File: config.mk
export PLATFORM = ihp-sg13g2
export DESIGN_NAME = fetch_ctrl
export DESIGN_NICKNAME = d
export VERILOG_FILES = /design/src/rtl/fetch_pkg.sv /design/src/rtl/fetch_timeout.sv /design/src/rtl/fetch_ctrl.sv
export SDC_FILE = /design/constraint.sdc
export NUM_CORES = 1
export LEC_CHECK = 0
export ABC_AREA = 1
export BUFFER_PORTS_ARGS = -buffer_cell sg13g2_buf_4
export CORE_MARGIN = 25
export CORE_UTILIZATION = 40
export CTS_CLUSTER_SIZE = 6
export DETAILED_ROUTE_END_ITERATION = 16
export PLACE_DENSITY = 0.73
export SLEW_MARGIN = 40
export SYNTH_ARGS = -nofsm -noshare
export SYNTH_HDL_FRONTEND = slang
export SYNTH_SLANG_ARGS = --single-unit
File: constraint.sdc
create_clock -name clk -period 1.7 [get_ports clk]
set_input_delay 0.34 -clock clk [delete_from_list [all_inputs] [get_ports clk]]
set_output_delay 0.34 -clock clk [all_outputs]
set_load 0.01 [all_outputs]
File: src/rtl/fetch_pkg.sv
// Shared types and constants for the instruction fetch controller.
package fetch_pkg;

    localparam int FETCH_CNT_W = 16;

    typedef enum logic [2:0] {
        ST_IDLE  = 3'd0,
        ST_ADDR  = 3'd1,
        ST_WAIT  = 3'd2,
        ST_LATCH = 3'd3,
        ST_EXEC  = 3'd4,
        ST_INC   = 3'd5,
        ST_JUMP  = 3'd6,
        ST_FAULT = 3'd7
    } fetch_state_e;

endpackage

File: src/rtl/fetch_timeout.sv
// Watchdog for the memory wait phase: counts consecutive cycles with en=1
// and flags the cycle in which the count reaches TIMEOUT_CYCLES.
module fetch_timeout #(
    parameter int unsigned TIMEOUT_CYCLES = 16
) (
    input  logic clk,
    input  logic rst,
    input  logic en,
    output logic expired
);

    localparam int CNT_W = $clog2(TIMEOUT_CYCLES + 1);

    logic [CNT_W-1:0] cnt_q;
    logic [CNT_W-1:0] cnt_d;

    // cnt_q holds the number of earlier consecutive enabled cycles.
    assign expired = en && (cnt_q == CNT_W'(TIMEOUT_CYCLES - 1));

    always_comb begin
        cnt_d = cnt_q;
        if (!en) begin
            cnt_d = '0;
        end else if (!expired) begin
            cnt_d = cnt_q + 1'b1;
        end
    end

    always_ff @(posedge clk) begin
        if (rst) begin
            cnt_q <= '0;
        end else begin
            cnt_q <= cnt_d;
        end
    end

endmodule

File: src/rtl/fetch_ctrl.sv
// Fetch/execute sequencer driving the PC, memory read and IR strobes.
// Optional WAIT watchdog enabled by defining FETCH_CTRL_TIMEOUT_EN.
module fetch_ctrl
    import fetch_pkg::*;
#(
    parameter int unsigned TIMEOUT_CYCLES = 16
) (
    input  logic                   clk,
    input  logic                   rst,
    input  logic                   start,
    input  logic                   halt,
    input  logic                   mem_ack,
    input  logic                   exec_done,
    input  logic                   jmp,
    output logic                   pc_oe_a,
    output logic                   pc_oe_b,
    output logic                   pc_ld,
    output logic                   pc_cnt,
    output logic                   pc_rst,
    output logic                   mem_rd,
    output logic                   ir_ld,
    output logic                   exec_go,
    output logic                   busy,
    output logic                   fault,
    output logic [FETCH_CNT_W-1:0] fetch_cnt,
    output fetch_state_e           state_dbg
);

    if (TIMEOUT_CYCLES < 1) begin : g_bad_timeout
        $error("fetch_ctrl: TIMEOUT_CYCLES must be at least 1");
    end

    fetch_state_e           state_q;
    fetch_state_e           state_d;
    logic [FETCH_CNT_W-1:0] fetch_cnt_q;
    logic [FETCH_CNT_W-1:0] fetch_cnt_d;
    logic                   wd_expired;

`ifdef FETCH_CTRL_TIMEOUT_EN
    fetch_timeout #(
        .TIMEOUT_CYCLES(TIMEOUT_CYCLES)
    ) u_timeout (
        .clk    (clk),
        .rst    (rst),
        .en     (state_q == ST_WAIT),
        .expired(wd_expired)
    );
`else
    assign wd_expired = 1'b0;
`endif

    always_comb begin
        state_d = state_q;
        case (state_q)
            ST_IDLE:  if (start) state_d = ST_ADDR;
            ST_ADDR:  state_d = ST_WAIT;
            ST_WAIT: begin
                // A late acknowledge still wins over the watchdog.
                if (mem_ack) begin
                    state_d = ST_LATCH;
                end else if (wd_expired) begin
                    state_d = ST_FAULT;
                end
            end
            ST_LATCH: state_d = ST_EXEC;
            ST_EXEC:  if (exec_done) state_d = jmp ? ST_JUMP : ST_INC;
            ST_INC,
            ST_JUMP:  state_d = halt ? ST_IDLE : ST_ADDR;
            ST_FAULT: state_d = ST_FAULT;
            default:  state_d = ST_IDLE;
        endcase
    end

    always_comb begin
        pc_oe_a = 1'b0;
        pc_oe_b = 1'b0;
        pc_ld   = 1'b0;
        pc_cnt  = 1'b0;
        mem_rd  = 1'b0;
        ir_ld   = 1'b0;
        exec_go = 1'b0;
        busy    = 1'b1;
        fault   = 1'b0;
        case (state_q)
            ST_IDLE: busy = 1'b0;
            ST_ADDR,
            ST_WAIT: begin
                pc_oe_a = 1'b1;
                mem_rd  = 1'b1;
            end
            ST_LATCH: ir_ld   = 1'b1;
            ST_EXEC:  exec_go = 1'b1;
            ST_INC:   pc_cnt  = 1'b1;
            ST_JUMP:  pc_ld   = 1'b1;
            ST_FAULT: begin
                busy = 1'b0;
`ifdef FETCH_CTRL_TIMEOUT_EN
                fault = 1'b1;
`endif
            end
            default: busy = 1'b0;
        endcase
    end

    assign fetch_cnt_d = (state_q == ST_LATCH) ? fetch_cnt_q + 1'b1 : fetch_cnt_q;

    always_ff @(posedge clk) begin
        if (rst) begin
            state_q     <= ST_IDLE;
            fetch_cnt_q <= '0;
        end else begin
            state_q     <= state_d;
            fetch_cnt_q <= fetch_cnt_d;
        end
    end

    // PC register clears on the same edge as the controller.
    assign pc_rst    = rst;
    assign fetch_cnt = fetch_cnt_q;
    assign state_dbg = state_q;

endmodule

File: ihp-sg13g2_excerpts/config.mk
# From ihp-sg13g2/config.mk (excerpt)
# The design's config.mk overrides what is set with ?=.
export DONT_USE_CELLS += \
sg13g2_lgcp_1 \
sg13g2_sighold \
sg13g2_slgcp_1 \
sg13g2_dfrbp_2
export CORE_MARGIN ?= 17.5
export PLACE_DENSITY ?= 0.65
export MIN_ROUTING_LAYER    ?= Metal2
export MAX_ROUTING_LAYER    ?= Metal5
File: ihp-sg13g2_excerpts/tech.lef
# From ihp-sg13g2/lef/sg13g2_tech.lef (excerpt)
LAYER Metal2
  TYPE ROUTING ;
  DIRECTION VERTICAL ;
  PITCH 0.48 ;
  WIDTH 0.20 ;
END Metal2
LAYER Metal3
  TYPE ROUTING ;
  DIRECTION HORIZONTAL ;
  PITCH 0.42 ;
  WIDTH 0.20 ;
END Metal3
LAYER Metal4
  TYPE ROUTING ;
  DIRECTION VERTICAL ;
  PITCH 0.48 ;
  WIDTH 0.20 ;
END Metal4
LAYER Metal5
  TYPE ROUTING ;
  DIRECTION HORIZONTAL ;
  PITCH 0.42 ;
  WIDTH 0.20 ;
END Metal5
# From ihp-sg13g2/lef/sg13g2_stdcell.lef (excerpt)
SITE CoreSite
  CLASS CORE ;
  SIZE 0.48 BY 3.78 ;
END CoreSite
File: ihp-sg13g2_excerpts/setRC.tcl
# From ihp-sg13g2/setRC.tcl (excerpt)
# Resistance in kohm and capacitance in pF, per um of wire. Final timing uses extracted values instead.
set_layer_rc -layer Metal2 -resistance 2.53519E-03 -capacitance 1.69121E-04
set_layer_rc -layer Metal3 -resistance 1.54329E-03 -capacitance 1.82832E-04
set_layer_rc -layer Metal4 -resistance 6.31424E-04 -capacitance 1.66454E-04
set_layer_rc -layer Metal5 -resistance 6.84051E-04 -capacitance 8.57431E-05
set_wire_rc -signal -resistance 2.07259E-03 -capacitance 1.73072E-04
set_wire_rc -clock -resistance 2.48603E-03 -capacitance 1.44812E-04
File: ihp-sg13g2_excerpts/cells.lib
/* Excerpt of the cell library that the flow read, with its values unchanged. Cells: for some kinds
   of gate, the type with the most instances after synthesis (run 1). It also covers part of the
   worst setup path after layout (run 1). Some of that path's arcs have their delay table, with only
   the index points near the path's slews and loads. Everything else is left out. */
/* ihp-sg13g2/lib/sg13g2_stdcell_typ_1p20V_25C.lib */
library (sg13g2_stdcell_typ_1p20V_25C) {
  delay_model : table_lookup;
  capacitive_load_unit (1,pf);
  leakage_power_unit : "1pW";
  time_unit : "1ns";
  voltage_unit : "1V";
  nom_temperature : 25;
  nom_voltage : 1.2;
  operating_conditions (sg13g2_stdcell_typ_1p20V_25C) {
    process : 1;
    temperature : 25;
    voltage : 1.2;
  }
  lu_table_template (TIMING_DELAY_7x7ds1) {
    variable_1 : input_net_transition;
    variable_2 : total_output_net_capacitance;
  }
  cell (sg13g2_and2_1) {
    area : 9.072;
    pin (X) {
      direction : "output";
      function : "(A*B)";
      timing () {
        related_pin : "A";
        timing_sense : positive_unate;
        timing_type : combinational;
        cell_rise (TIMING_DELAY_7x7ds1) {
          index_1 ("0.0966, 0.174");
          index_2 ("0.001, 0.0234, 0.039");
          values ( \
            "0.0984872, 0.168245, 0.211872", \
            "0.119611, 0.190195, 0.234048" \
          );
        }
      }
    }
    pin (A) {
      direction : "input";
      capacitance : 0.00254256;
      rise_capacitance : 0.00254437;
      fall_capacitance : 0.00254074;
    }
    pin (B) {
      direction : "input";
      capacitance : 0.00253612;
      rise_capacitance : 0.0025895;
      fall_capacitance : 0.00248274;
    }
  }
  cell (sg13g2_buf_1) {
    area : 7.2576;
    cell_leakage_power : 110.317;
    pin (X) {
      direction : "output";
      function : "A";
    }
    pin (A) {
      direction : "input";
      capacitance : 0.00226339;
      rise_capacitance : 0.00229273;
      fall_capacitance : 0.00223405;
    }
  }
  cell (sg13g2_buf_2) {
    area : 9.072;
    pin (X) {
      direction : "output";
      function : "A";
      timing () {
        related_pin : "A";
        timing_sense : positive_unate;
        timing_type : combinational;
        cell_fall (TIMING_DELAY_7x7ds1) {
          index_1 ("0.0186, 0.0966, 0.174");
          index_2 ("0.001, 0.0468");
          values ( \
            "0.0610477, 0.122568", \
            "0.0973287, 0.160149", \
            "0.121182, 0.185907" \
          );
        }
      }
    }
    pin (A) {
      direction : "input";
      capacitance : 0.00261926;
      rise_capacitance : 0.002663;
      fall_capacitance : 0.00257552;
    }
  }
  cell (sg13g2_dfrbpq_1) {
    area : 48.9888;
    cell_leakage_power : 510.516;
    pin (Q) {
      direction : "output";
      function : "IQ";
      timing () {
        related_pin : "CLK";
        timing_sense : non_unate;
        timing_type : rising_edge;
        cell_rise (TIMING_DELAY_7x7ds1) {
          index_1 ("0.0186, 0.0966");
          index_2 ("0.001, 0.0234");
          values ( \
            "0.156312, 0.221556", \
            "0.193883, 0.259702" \
          );
        }
      }
    }
    pin (CLK) {
      direction : "input";
      capacitance : 0.00276968;
      rise_capacitance : 0.00296935;
      fall_capacitance : 0.00253673;
    }
    pin (D) {
      direction : "input";
      capacitance : 0.00141962;
      rise_capacitance : 0.00140953;
      fall_capacitance : 0.00142972;
    }
    pin (RESET_B) {
      direction : "input";
      capacitance : 0.00508666;
      rise_capacitance : 0.00509659;
      fall_capacitance : 0.00507838;
    }
    ff (IQ,IQN) {
      clear : "RESET_B'";
      clocked_on : "CLK";
      next_state : "D";
    }
  }
  cell (sg13g2_inv_1) {
    area : 5.4432;
    cell_leakage_power : 63.0032;
    pin (Y) {
      direction : "output";
      function : "!(A)";
    }
    pin (A) {
      direction : "input";
      capacitance : 0.00286745;
      rise_capacitance : 0.0029192;
      fall_capacitance : 0.00281571;
    }
  }
  cell (sg13g2_nand2_1) {
    area : 7.2576;
    cell_leakage_power : 81.2456;
    pin (Y) {
      direction : "output";
      function : "!(A*B)";
    }
    pin (A) {
      direction : "input";
      capacitance : 0.00288593;
      rise_capacitance : 0.00292764;
      fall_capacitance : 0.00284422;
    }
    pin (B) {
      direction : "input";
      capacitance : 0.00297812;
      rise_capacitance : 0.00309603;
      fall_capacitance : 0.0028602;
    }
  }
  cell (sg13g2_nand4_1) {
    area : 10.8864;
    pin (Y) {
      direction : "output";
      function : "!(A*B*C*D)";
      timing () {
        related_pin : "A";
        timing_sense : negative_unate;
        timing_type : combinational;
        cell_fall (TIMING_DELAY_7x7ds1) {
          index_1 ("0.0966, 0.174");
          index_2 ("0.001, 0.0234, 0.039");
          values ( \
            "0.0832838, 0.269501, 0.392465", \
            "0.101703, 0.302745, 0.426483" \
          );
        }
      }
      timing () {
        related_pin : "D";
        timing_sense : negative_unate;
        timing_type : combinational;
        cell_fall (TIMING_DELAY_7x7ds1) {
          index_1 ("0.0186, 0.0966, 0.174");
          index_2 ("0.001, 0.0234");
          values ( \
            "0.0829563, 0.26089", \
            "0.108794, 0.289985", \
            "0.1265, 0.313436" \
          );
        }
      }
    }
    pin (A) {
      direction : "input";
      capacitance : 0.00287103;
      rise_capacitance : 0.00290247;
      fall_capacitance : 0.00283958;
    }
    pin (B) {
      direction : "input";
      capacitance : 0.00301034;
      rise_capacitance : 0.00310698;
      fall_capacitance : 0.00291369;
    }
    pin (C) {
      direction : "input";
      capacitance : 0.00302907;
      rise_capacitance : 0.00313842;
      fall_capacitance : 0.00291972;
    }
    pin (D) {
      direction : "input";
      capacitance : 0.00299934;
      rise_capacitance : 0.00312127;
      fall_capacitance : 0.00287742;
    }
  }
  cell (sg13g2_nor2_1) {
    area : 7.2576;
    cell_leakage_power : 82.9235;
    pin (Y) {
      direction : "output";
      function : "!(A+B)";
    }
    pin (A) {
      direction : "input";
      capacitance : 0.00304068;
      rise_capacitance : 0.00301218;
      fall_capacitance : 0.00306918;
    }
    pin (B) {
      direction : "input";
      capacitance : 0.00291906;
      rise_capacitance : 0.00299277;
      fall_capacitance : 0.00284534;
    }
  }
  cell (sg13g2_nor2_2) {
    area : 10.8864;
    pin (Y) {
      direction : "output";
      function : "!(A+B)";
      timing () {
        related_pin : "B";
        timing_sense : negative_unate;
        timing_type : combinational;
        cell_rise (TIMING_DELAY_7x7ds1) {
          index_1 ("0.0186, 0.0966, 0.174");
          index_2 ("0.001, 0.0234");
          values ( \
            "0.0310609, 0.0993172", \
            "0.0515849, 0.133242", \
            "0.062146, 0.161613" \
          );
        }
      }
    }
    pin (A) {
      direction : "input";
      capacitance : 0.00580332;
      rise_capacitance : 0.0057576;
      fall_capacitance : 0.00584904;
    }
    pin (B) {
      direction : "input";
      capacitance : 0.00560432;
      rise_capacitance : 0.00575112;
      fall_capacitance : 0.00545751;
    }
  }
}
Word level (Yosys, flattened, before mapping)
Index checks and enable logic that the tools add are counted.
{"block": "word_totals", "reg_bits": 19, "out_inout_bits": 29, "wordCells": 30, "in_bits": 7}
{"block": "op_classes", "add_sub_neg": 1, "eq_ne": 10, "muxes": 12, "reduce_logical": 5}
{"cell": "$pmux 3 s7", "n": 1}
{"cell": "$add 16x1->16 const B", "n": 1}
{"cell": "$eq 3x3->1 const B", "n": 4}
{"cell": "$mux 3", "n": 3}
{"cell": "$mux 1", "n": 7}
{"cell": "$eq 3x2->1 const B", "n": 2}
{"cell": "$ne 2x2->1 const B", "n": 3}
{"cell": "$reduce_or 2->1", "n": 3}
{"cell": "$eq 3x1->1 const B", "n": 1}
{"cell": "$logic_not 3->1", "n": 1}
{"cell": "$reduce_and 3->1", "n": 1}
{"cell": "$mux 2", "n": 1}

Logic depth before layout (Yosys ltp)
Gate-level depths: netlist (run 1).
{"block": "logic_depth", "word_depth": 3, "depth_mapped": 10, "mapped_depth_nobuf": 10}

Worst setup path after synthesis (run 1)
No wires, ideal clock.
{"block": "synth_path", "path_type": "register to register", "startpoint": "register state_q[1] (netlist: state_dbg[1])", "endpoint": "register fetch_cnt_q[14] (netlist: fetch_cnt[14])", "required_time_ns": 1.582, "stages_incl_launch_ff": 10, "slack_ns": 0.274, "arrival_ns": 1.307, "synth_period_minus_slack_ns": 1.426, "path_cell_list": "dfrbpq_1 -> nand2_2 -> nor2_2 -> nand4_1 -> nor3_2 -> nand4_1 -> nor3_2 -> and2_1 -> nor2_1 -> nor2_2"}
{"block": "synth_via", "elab_chain_len": 1}
{"element": "from (decl)", "line": "fetch_ctrl.sv:33", "text": "fetch_state_e state_q;"}
{"element": "from (signal assigned)", "line": "fetch_ctrl.sv:112", "text": "state_q <= state_d;"}
{"element": "$eq 3x2->1", "line": "fetch_ctrl.sv:105", "text": "assign fetch_cnt_d = (state_q == ST_LATCH) ? fetch_cnt_q + 1'b1 : fetch_cnt_q;"}
{"element": "to (signal assigned)", "line": "fetch_ctrl.sv:113", "text": "fetch_cnt_q <= fetch_cnt_d;"}
{"element": "to (decl)", "line": "fetch_ctrl.sv:35", "text": "logic [FETCH_CNT_W-1:0] fetch_cnt_q;"}
Every way passes these cells.
A chain may end at the register's enable or synchronous reset.

Final worst setup path (run 1)
{"block": "layout_path", "startpoint": "register state_q[0] (netlist: state_dbg[0])", "endpoint": "register fetch_cnt_q[14] (netlist: fetch_cnt[14])"}
Same word-level chain as after synthesis.

Use of the excerpt's cells after synthesis (run 1)
{"cell": "nor2_1", "n": 27, "total_area_um2": 196.0}
{"cell": "inv_1", "n": 23, "total_area_um2": 125.2}
{"cell": "dfrbpq_1", "n": 19, "total_area_um2": 930.8}
{"cell": "nand2_1", "n": 9, "total_area_um2": 65.3}
{"cell": "buf_1", "n": 6, "total_area_um2": 43.5}
{"cell": "nand4_1", "n": 2, "total_area_um2": 21.8}
{"cell": "nor2_2", "n": 2, "total_area_um2": 21.8}
{"cell": "and2_1", "n": 1, "total_area_um2": 9.1}
{"cell": "types not in the excerpt (14)", "n": 37, "total_area_um2": 377.3}
{"cell": "all cells", "n": 126, "total_area_um2": 1790.7}

Slew, load and delay along the final worst setup path (run 1)
Loads are pin plus wire capacitance. Wire resistance can move a delay away from a plain table lookup.
{"block": "layout_path_start", "path_type": "register to register", "launch_clock_arrival_ns": 0.1843}
{"cell": "dfrbpq_1", "arc": "CLK->Q", "edge_in_out": "rise->rise", "wire_delay_in_ns": 0.0000, "input_transition_ns": 0.0514, "load_cap_pF": 0.0186, "cell_delay_ns": 0.2234}
{"cell": "nand2_2", "arc": "B->Y", "edge_in_out": "rise->fall", "wire_delay_in_ns": 0.0001, "input_transition_ns": 0.0830, "load_cap_pF": 0.0173, "cell_delay_ns": 0.0924}
{"cell": "nor2_2", "arc": "B->Y", "edge_in_out": "fall->rise", "wire_delay_in_ns": 0.0002, "input_transition_ns": 0.0686, "load_cap_pF": 0.0230, "cell_delay_ns": 0.1196}
{"cell": "nand4_1", "arc": "A->Y", "edge_in_out": "rise->fall", "wire_delay_in_ns": 0.0002, "input_transition_ns": 0.1135, "load_cap_pF": 0.0034, "cell_delay_ns": 0.1073}
{"cell": "buf_2", "arc": "A->X", "edge_in_out": "fall->fall", "wire_delay_in_ns": 0.0000, "input_transition_ns": 0.0874, "load_cap_pF": 0.0143, "cell_delay_ns": 0.1111}
{"cell": "nor3_2", "arc": "B->Y", "edge_in_out": "fall->rise", "wire_delay_in_ns": 0.0002, "input_transition_ns": 0.0356, "load_cap_pF": 0.0178, "cell_delay_ns": 0.1456}
{"cell": "nand4_1", "arc": "D->Y", "edge_in_out": "rise->fall", "wire_delay_in_ns": 0.0002, "input_transition_ns": 0.1422, "load_cap_pF": 0.0041, "cell_delay_ns": 0.1450}
{"cell": "buf_2", "arc": "A->X", "edge_in_out": "fall->fall", "wire_delay_in_ns": 0.0000, "input_transition_ns": 0.0878, "load_cap_pF": 0.0151, "cell_delay_ns": 0.1124}
{"cell": "nor3_2", "arc": "B->Y", "edge_in_out": "fall->rise", "wire_delay_in_ns": 0.0003, "input_transition_ns": 0.0368, "load_cap_pF": 0.0225, "cell_delay_ns": 0.1670}
{"cell": "and2_1", "arc": "A->X", "edge_in_out": "rise->rise", "wire_delay_in_ns": 0.0003, "input_transition_ns": 0.1702, "load_cap_pF": 0.0079, "cell_delay_ns": 0.1404}
{"cell": "nor2_1", "arc": "B->Y", "edge_in_out": "rise->fall", "wire_delay_in_ns": 0.0000, "input_transition_ns": 0.0482, "load_cap_pF": 0.0061, "cell_delay_ns": 0.0439}
{"cell": "nor2_2", "arc": "B->Y", "edge_in_out": "fall->rise", "wire_delay_in_ns": 0.0000, "input_transition_ns": 0.0374, "load_cap_pF": 0.0021, "cell_delay_ns": 0.0396}
{"block": "layout_path_end", "arrival_ns": 1.6335, "required_time_ns": 1.7778, "slack_ns": 0.1443}

==> impl_metrics.ini, run 1 <==
[synthesis]
yosys.area.top_type = dfrbpq_1
ys_ff_latch = 19
netlist_instances = 126
synthFlopType = dfrbpq_1
ys_types = 22
synthTopCellsByCount = 27 x nor2_1, 23 x inv_1, 19 x dfrbpq_1
synth.area.top_cells = dfrbpq_1 52%, nor2_1 11%, nor3_1 8.6%
synth_area_um2 = 1790
postSynthAreaPerCell_um2 = 14.2
yosysTopAreaCellShare_pct = 52.0
synth.most_common_cell = nor2_1
synth_seq_area_share_pct = 52.0
yosys_warnings = 1

[detailed_routing]
drc_errors = 0
drtAntennaViolNets = 0
vias_per_cell = 4.84
post_drt_wl_per_cell_um = 20.8
first_iter_violations = 53
vias = 895
routed_wl_mm = 3.84
first_pass_iters = 4

[clocking]
cts_num_sinks = 19
clk_pin_slew_ps = 60
cts.htree.levels = 2
clockRootBuffer = buf_2
numCtsBuffers = 5
clk_path_buf_depth = 2
cts_tree = built
clk_latency_ps = 190

[global_routing]
grt_usage_pct = 4.04
grt_pass1_vias = 918
gr-total-overflow = 0
grt_max_degree = 9
grt_pass1_wl_mm = 5.98
antenna_found_initial = 0

[critical_path]
startpoint_type = flop
critical_path_class = reg2reg
r2r_cells = 11
r2r_end = fetch_cnt[14]
cp.arrival_ps = 1630
cp_data_required_time_ps = 1780
cp_max_fo = 5
regToRegSetupSlack_ps = 140
r2r-start = state_dbg[0]
cp-end-kind = flop

[run]
cap_violations = 0

[power_and_ir_drop]
ir_drop_mv = 4.48
pwr_density_cell_nw_per_um2 = 438
p_leak_nw = 123
pwr-share-comb_pct = 24.5
p_sw_w = 0.000250
switching_share_pct = 23.1
p_seq_share_pct = 61.4
p_clk_share_pct = 14.1
power.internal_w = 0.000833

[sta]
rsz0062_at_grt = no
finalSetupViolCount = 0
fmax_ghz = 0.643
finalSetupTns_ps = 0
drv_fanout = 0
worstMarginPinSlew_ps = 170
fin_crit_sh_pct = 91.5
whs_ps = 302
finalCriticalPeriod_ps = 1560
drv_slew = 0
finalHoldViolations = 0
clock_skew_ps = 4.29
slew_headroom_pct = 93.2

[cells_and_area]
nNetsFinal = 193
num_antenna_cells = 0
syn2layout_area_growth_pct = 38.2
drive_above_1_share_pct = 27.6
fin_cells = 185

[placed_design]
place_congestion = 0.581
dp.cells = 174
numPortBuffers = 33
hpwl_mm = 3.24

[floorplanning]
nWellTaps = 0
row_count = 17
dieHeight_um = 117
die_w_um = 117
die_area_um2 = 13700
pin_count = 36
core_area_um2 = 4260
initial_core_util_pct = 42.1

[worst_hold_path]
hp-start = rst
whs_path_depth = 2
worstHoldPathType = in2reg
holdPathEnd = fetch_cnt[8]

[run_status]
status = completed
-- power groups by stage --
stage | clock, W | sequential (W) | combinational, W
global placement | 0 | 0.000671 | 0.000264
global route | 0.000189 | 0.000665 | 0.000294
detailed placement | 0 | 0.000673 | 0.000269
finish | 0.000153 | 0.000665 | 0.000265
CTS | 0.000162 | 0.000662 | 0.000271
floorplan | 0 | 0.000674 | 0.000127
-- worst max path at each step --
stage,endpoint,slack (ps),depth (start not counted),from
floorplan,fetch_cnt[14],270,9,state_dbg[1]
CTS,fetch_cnt[14],80,9,state_dbg[1]
global route,fetch_cnt[13],10,10,state_dbg[0]
detailed placement,fetch_cnt[14],100,9,state_dbg[1]
finish,fetch_cnt[14],140,11,state_dbg[0]
global placement,fetch_cnt[14],210,9,state_dbg[1]
-- worst max-delay path: stages, from the launching register on --
cell,delay (ps)
dfrbpq_1,220
nand2_2,90
nor2_2,120
nand4_1,110
buf_2,110
nor3_2,150
nand4_1,150
buf_2,110
nor3_2,170
and2_1,140
nor2_1,40
nor2_2,40
-- cell families (layout without fill, tap and decap cells) --
family | Yosys count | count (layout) | share of synthesized area [%]
simple gates | 72 | 72 | 35.6
buf+inv | 29 | 69 | 9.42
flops | 19 | 19 | 52.0
compound gates | 4 | 4 | 2.22
other cells | 2 | 21 | 0.811
-- layout by cell type, fill, tap and decap left out, types with 2 or more instances in the layout --
cell type,netlist,routed
nand3_1,2,2
nand4_1,2,2
buf_1,6,5
dfrbpq_1,19,18
nor4_1,2,2
a22oi_1,2,2
nor3_2,3,3
nand2_1,9,8
tielo,1,2
nor2_2,2,2
nor3_1,17,17
buf_2,0,7
tiehi,1,19
inv_1,23,24
nand2_2,2,3
nor2_1,27,27
buf_4,0,33
nor2b_1,2,2
-- state kept, by name, indices dropped and copies added (netlist names) --
signal and flops:
state_dbg 3, fetch_cnt 16
-- layer usage --
layer   vias up  track usage (%)  wire, um
Metal1      503                -         -
Metal2      380             9.98      2020
Metal3       12             6.55      1770
Metal4        0                0        47
Metal5        -                0         0
-- through the flow --
stage	utilization, %	setup WS [ps]	instance area, um^2	power (W)
5_1_grt	58.1	9.55	2470	0.00115
3_5_place_dp	55.9	98.8	2380	0.000942
6_report	58.1	144	2470	0.00108
3_3_place_gp	55.9	208	2380	0.000935
2_1_floorplan	-	274	1930	0.000801
4_1_cts	57.1	75.9	2430	0.00109
-- final cells by class --
type,instances,area (um^2)
clock buffers,5,45.4
tie cells,21,152
clock inverters,1,5.44
fillers,244,1780
flip-flops and latches,19,933
multi-input cells,76,680
inverters,23,125
repair buffers,40,533
-- timing repair --
action | in CTS | in global routing
setup endpoints to repair | 0 | 3
gates resized for setup | 0 | 2
setup buffers | 0 | 5
hold buffers | 0 | 0
Note: power is estimated with default switching activity, not from simulation.
==> inputs of run 2 (changes only) <==
- CORE_UTILIZATION: 40 -> 45
- clock period: 1.7 -> 1.9 ns (I/O delays scaled with it)
==> impl_metrics.ini, run 2 (synthesis results as in run 1) <==
[floorplanning]
pin_count = 36
die_w_um = 113
dieHeight_um = 113
nWellTaps = 0
row_count = 16
core_area_um2 = 3770
initial_core_util_pct = 47.5
die_area_um2 = 12800

[global_routing]
grt_max_degree = 9
antenna_found_initial = 0
grt_pass1_vias = 926
gr-total-overflow = 0
grt_usage_pct = 4.43
grt_pass1_wl_mm = 5.99

[cells_and_area]
drive_above_1_share_pct = 26.1
largest_reg_flops = 16
final_cell_mix = 33 x buf_4, 27 x nor2_1, 24 x inv_1
fillCellCount = 206
nNetsFinal = 188
syn2layout_area_growth_pct = 35.7
multi_input_area_um2 = 677
num_antenna_cells = 0
seq_area_um2 = 931
final_common_cell = buf_4
fin_cells = 180

[run_status]
status = completed

[clocking]
cts.htree.levels = 2
cts_num_sinks = 19
hold_buffers = 0
clockRootBuffer = buf_2
numCtsBuffers = 5
clk_path_buf_depth = 2
clk_latency_ps = 190
cts_tree = built
clk_pin_slew_ps = 60
post_cts_resized = 0
postCtsSetupBuffers = 0

[worst_hold_path]
worstHoldPathType = reg2reg

[run]
cap_violations = 0

[critical_path]
cp_max_fo = 6
crit_chain = nand2_2 > nor2_2 > nand4_1 > nor3_2 > nand4_1 > nor3_2 > and2_1 > nor2_1 > nor2_2
cp_data_required_time_ps = 1980
startpoint_type = flop
crit_path_max_incr_delay_ps = 240
critPathBufInv = 0
slowest_stage = dfrbpq_1
cp.arrival_ps = 1650
critical-path-top-delay-family = simple AND/OR/NAND/NOR gates
critical_path_class = reg2reg
cp-end-kind = flop

[sta]
finalCriticalPeriod_ps = 1570
finalHoldViolations = 0
drv_slew = 0
slew_headroom_pct = 92.3
fmax_ghz = 0.635
clock_skew_ps = 5.32
drv_fanout = 0
finalSetupViolCount = 0
fin_crit_sh_pct = 82.9
worstMarginPinSlew_ps = 193
rsz0062_at_grt = no
finalSetupTns_ps = 0

[detailed_routing]
vias = 888
routed_wl_mm = 3.68
drtAntennaViolNets = 0
post_drt_wl_per_cell_um = 20.5
wl_metal3_mm = 1.50
vias_per_cell = 4.93
drc_errors = 0
first_pass_iters = 4
drt-metal2-wl_mm = 2.15
metal4_wirelength_um = 35
first_iter_violations = 40

[placed_design]
numPortBuffers = 33
dp.cells = 174
hpwl_mm = 3.17
place_congestion = 0.506

[power_and_ir_drop]
pwr_density_cell_nw_per_um2 = 399
ir_drop_mv = 3.56
p_leak_nw = 96.5
run 2: area by class of cell:
cell class | instances | share of cell area (%)
flip-flops and latches | 19 | 38.3
clock buffers | 5 | 1.87
tie cells | 21 | 6.27
multi-input cells | 76 | 27.9
repair buffers | 35 | 20.3
clock inverters | 1 | 0.224
inverters | 23 | 5.15
run 2: metrics by stage:
| stage | area, um^2 | setup WS, ps | total power, W | hold WS, ps | utilization (%) |
|---|---|---|---|---|---|
| finish | 2430 | 325 | 0.000969 | 331 | 64.4 |
| global route | 2430 | 94.9 | 0.00102 | 308 | 64.4 |
| CTS | 2430 | 301 | 0.000979 | 328 | 64.4 |
| detailed placement | 2380 | 317 | 0.000844 | 314 | 63.0 |
| global placement | 2380 | 420 | 0.000836 | 311 | 63.0 |
| floorplan | 1930 | 474 | 0.000717 | 319 | - |
run 2: where the power goes:
| part | switching [W] | internal (W) | total [W] |
|---|---|---|---|
| registers | 0.0000198 | 0.000573 | 0.000593 |
| clock network | 0.0000839 | 0.0000539 | 0.000138 |
| logic | 0.000121 | 0.000117 | 0.000238 |
run 2: path summary, 6_finish.rpt:
check | cells past startpoint | from | endpoint | slack, ps
setup / recovery | 9 | state_dbg[1] | fetch_cnt[14] | 330
hold / removal | 2 | fetch_cnt[12] | fetch_cnt[12] | 330
setup reg to reg | 9 | state_dbg[1] | fetch_cnt[14] | 330
hold reg to reg | 2 | fetch_cnt[12] | fetch_cnt[12] | 330
run 2: metal layers:
metal   global-route usage [%]  part of all wire (%)  up-vias
Metal3                    6.73                    41       12
Metal1                       -                     -      494
Metal5                       0                     0        -
Metal2                    11.6                    58      382
Metal4                       0                  0.95        0
run 2: worst min-delay path, delay by kind of cell, from the launching register on:
kind | cells | cell delay (ps)
flip-flops | 1 | 200
AND/OR/NAND/NOR | 2 | 110
==> inputs of run 3 (changes only) <==
- ABC_AREA: 1 -> 0
- PLACE_DENSITY: 0.73 -> 0.71
- clock period: 1.9 -> 1.6 ns (I/O delays scaled with it)
==> impl_metrics.ini, run 3 <==
[global_routing]
grt_usage_pct = 4.28
grt_pass1_vias = 966
grt_pass1_wl_mm = 6.37
grt_max_degree = 9
gr-total-overflow = 0
grt_util_metal2_pct = 11.1
antenna_found_initial = 0
grt_use_metal3_pct = 6.55
grt_use_metal4_pct = 0
busiest_layer = Metal2

[detailed_routing]
metal4_wirelength_um = 45
post_drt_wl_per_cell_um = 21.5
routed_wl_mm = 3.88
vias_per_cell = 5.09
wl_metal3_mm = 1.57
first_pass_iters = 4
drc_errors = 0
first_iter_violations = 60
drt-metal2-wl_mm = 2.26
vias = 922
drtAntennaViolNets = 0

[synthesis]
yosys.area.top_type = dfrbpq_1
synth_area_um2 = 1990
ys_types = 29
synth_seq_area_share_pct = 46.8
yosys_warnings = 1
synth.area.top_cells = dfrbpq_1 47%, nor2_1 8.4%, xnor2_1 8.0%
postSynthAreaPerCell_um2 = 15.9
synthTopCellsByCount = 23 x nor2_1, 19 x dfrbpq_1, 11 x xnor2_1
synth.most_common_cell = nor2_1
synthFlopType = dfrbpq_1
yosysTopAreaCellShare_pct = 46.8
netlist_instances = 125
ys_ff_latch = 19

[sta]
finalSetupViolCount = 0
worstMarginPinSlew_ps = 382
drv_fanout = 0
clock_skew_ps = 6.87
fmax_ghz = 0.695
drv_slew = 0
worst_slack_ps = 161
finalCriticalPeriod_ps = 1440
finalHoldViolations = 0
fin_crit_sh_pct = 89.9
rsz0062_at_grt = no
finalSetupTns_ps = 0
whs_ps = 348
slew_headroom_pct = 84.8

[placed_design]
dp_slack_ps = 363
post_dp_cell_area_um2 = 2560
place_congestion = 0.473
numPortBuffers = 33
hpwl_mm = 3.29

[floorplanning]
row_count = 17
die_area_um2 = 13600
die_w_um = 116
initial_core_util_pct = 47.1
pin_count = 36
nWellTaps = 0
core_area_um2 = 4230
dieHeight_um = 116

[cells_and_area]
largest_reg_flops = 16
final_area_um2 = 2610
nNetsFinal = 189
syn2layout_area_growth_pct = 31.5
final_common_cell = buf_4
num_antenna_cells = 0
drive_above_1_share_pct = 22.7
final_cell_mix = 33 x buf_4, 23 x nor2_1, 19 x dfrbpq_1, 19 x tiehi, 11 x xnor2_1

[power_and_ir_drop]
power.internal_w = 0.000783
p_clk_share_pct = 17.2
pwr_density_cell_nw_per_um2 = 364
p_sw_w = 0.000170
ir_drop_mv = 1.48
p_seq_share_pct = 69.1
pwr-share-comb_pct = 13.7
switching_share_pct = 17.8
p_leak_nw = 115

[clocking]
postCtsSetupBuffers = 0
cts_num_sinks = 19
clk_path_buf_depth = 2
cts.htree.levels = 2
post_cts_resized = 0
clockRootBuffer = buf_2
clk_latency_ps = 190
hold_buffers = 0
numCtsBuffers = 5
cts_tree = built
clk_pin_slew_ps = 60

[worst_hold_path]
whs_path_depth = 2
worstHoldPathType = reg2reg

[run]
cap_violations = 0

[critical_path]
cp-end-kind = output port
cp.arrival_ps = 1120
critical_path_class = reg2out
cp_data_required_time_ps = 1280
r2r_cells = 4
cp_max_fo = 6
startpoint_type = flop

[run_status]
status = completed
run 3: cell count changes after synthesis, moves of 3 or more:
cell | before | now
nor3_1 | 17 | 7
nor2b_1 | 2 | 5
nand2_1 | 9 | 5
nand4_1 | 2 | 5
nor3_2 | 3 | 0
a21oi_1 | 1 | 4
nor4_1 | 2 | 5
nor2_1 | 27 | 23
mux2_1 | 0 | 5
xnor2_1 | 0 | 11
inv_1 | 23 | 6
run 3: layout make-up:
class,count,area [um^2]
Fill cell,223,1610
Sequential cell,19,931
Multi-Input combinational cell,88,911
Timing Repair Buffer,41,537
Tie cell,21,152
Clock buffer,5,45.4
Inverter,6,32.7
Clock inverter,1,5.44
run 3: final timing paths:
check | end | slack (ps) | start
setup / recovery | exec_go | 160 | state_dbg[2]
hold / removal | fetch_cnt[12] | 350 | fetch_cnt[12]
setup reg to reg | fetch_cnt[11] | 310 | fetch_cnt[0]
hold reg to reg | fetch_cnt[12] | 350 | fetch_cnt[12]
run 3: cells by family after synthesis:
| family | share of synthesized area, % |
|---|---|
| muxes | 4.56 |
| xor gates and xnor gates | 9.49 |
| and+or+nand+nor | 27.2 |
| AOI/OAI and AO/OA | 4.56 |
| DFF | 46.8 |
| other | 0.730 |
| buffers and inverters | 6.66 |
run 3: stage by stage:
stage,util [%],power (W),std cells
2_1_floorplan,-,0.000747,144
3_3_place_gp,60.7,0.000798,175
3_5_place_dp,60.7,0.000800,175
4_1_cts,61.9,0.000959,181
5_1_grt,61.9,0.000989,181
6_report,61.9,0.000953,181
run 3: worst max-delay path: stages, from the launching register on:
cell and delay, ps:
dfrbpq_1 250, buf_1 140, nor2b_1 230, nor2b_1 180, buf_4 130
run 3: per-layer routing:
metal / vias to the layer above / share of wire, %
Metal5: - / 0
Metal4: 0 / 1.2
Metal3: 10 / 41
Metal2: 389 / 58
Metal1: 523 / -
run 3: power by group through the flow:
stage	clock network, W	logic (W)	registers (W)
2_1_floorplan	0	0.0000770	0.000670
6_report	0.000164	0.000131	0.000658
3_3_place_gp	0	0.000130	0.000669
3_5_place_dp	0	0.000131	0.000669
5_1_grt	0.000188	0.000143	0.000658
4_1_cts	0.000169	0.000131	0.000658
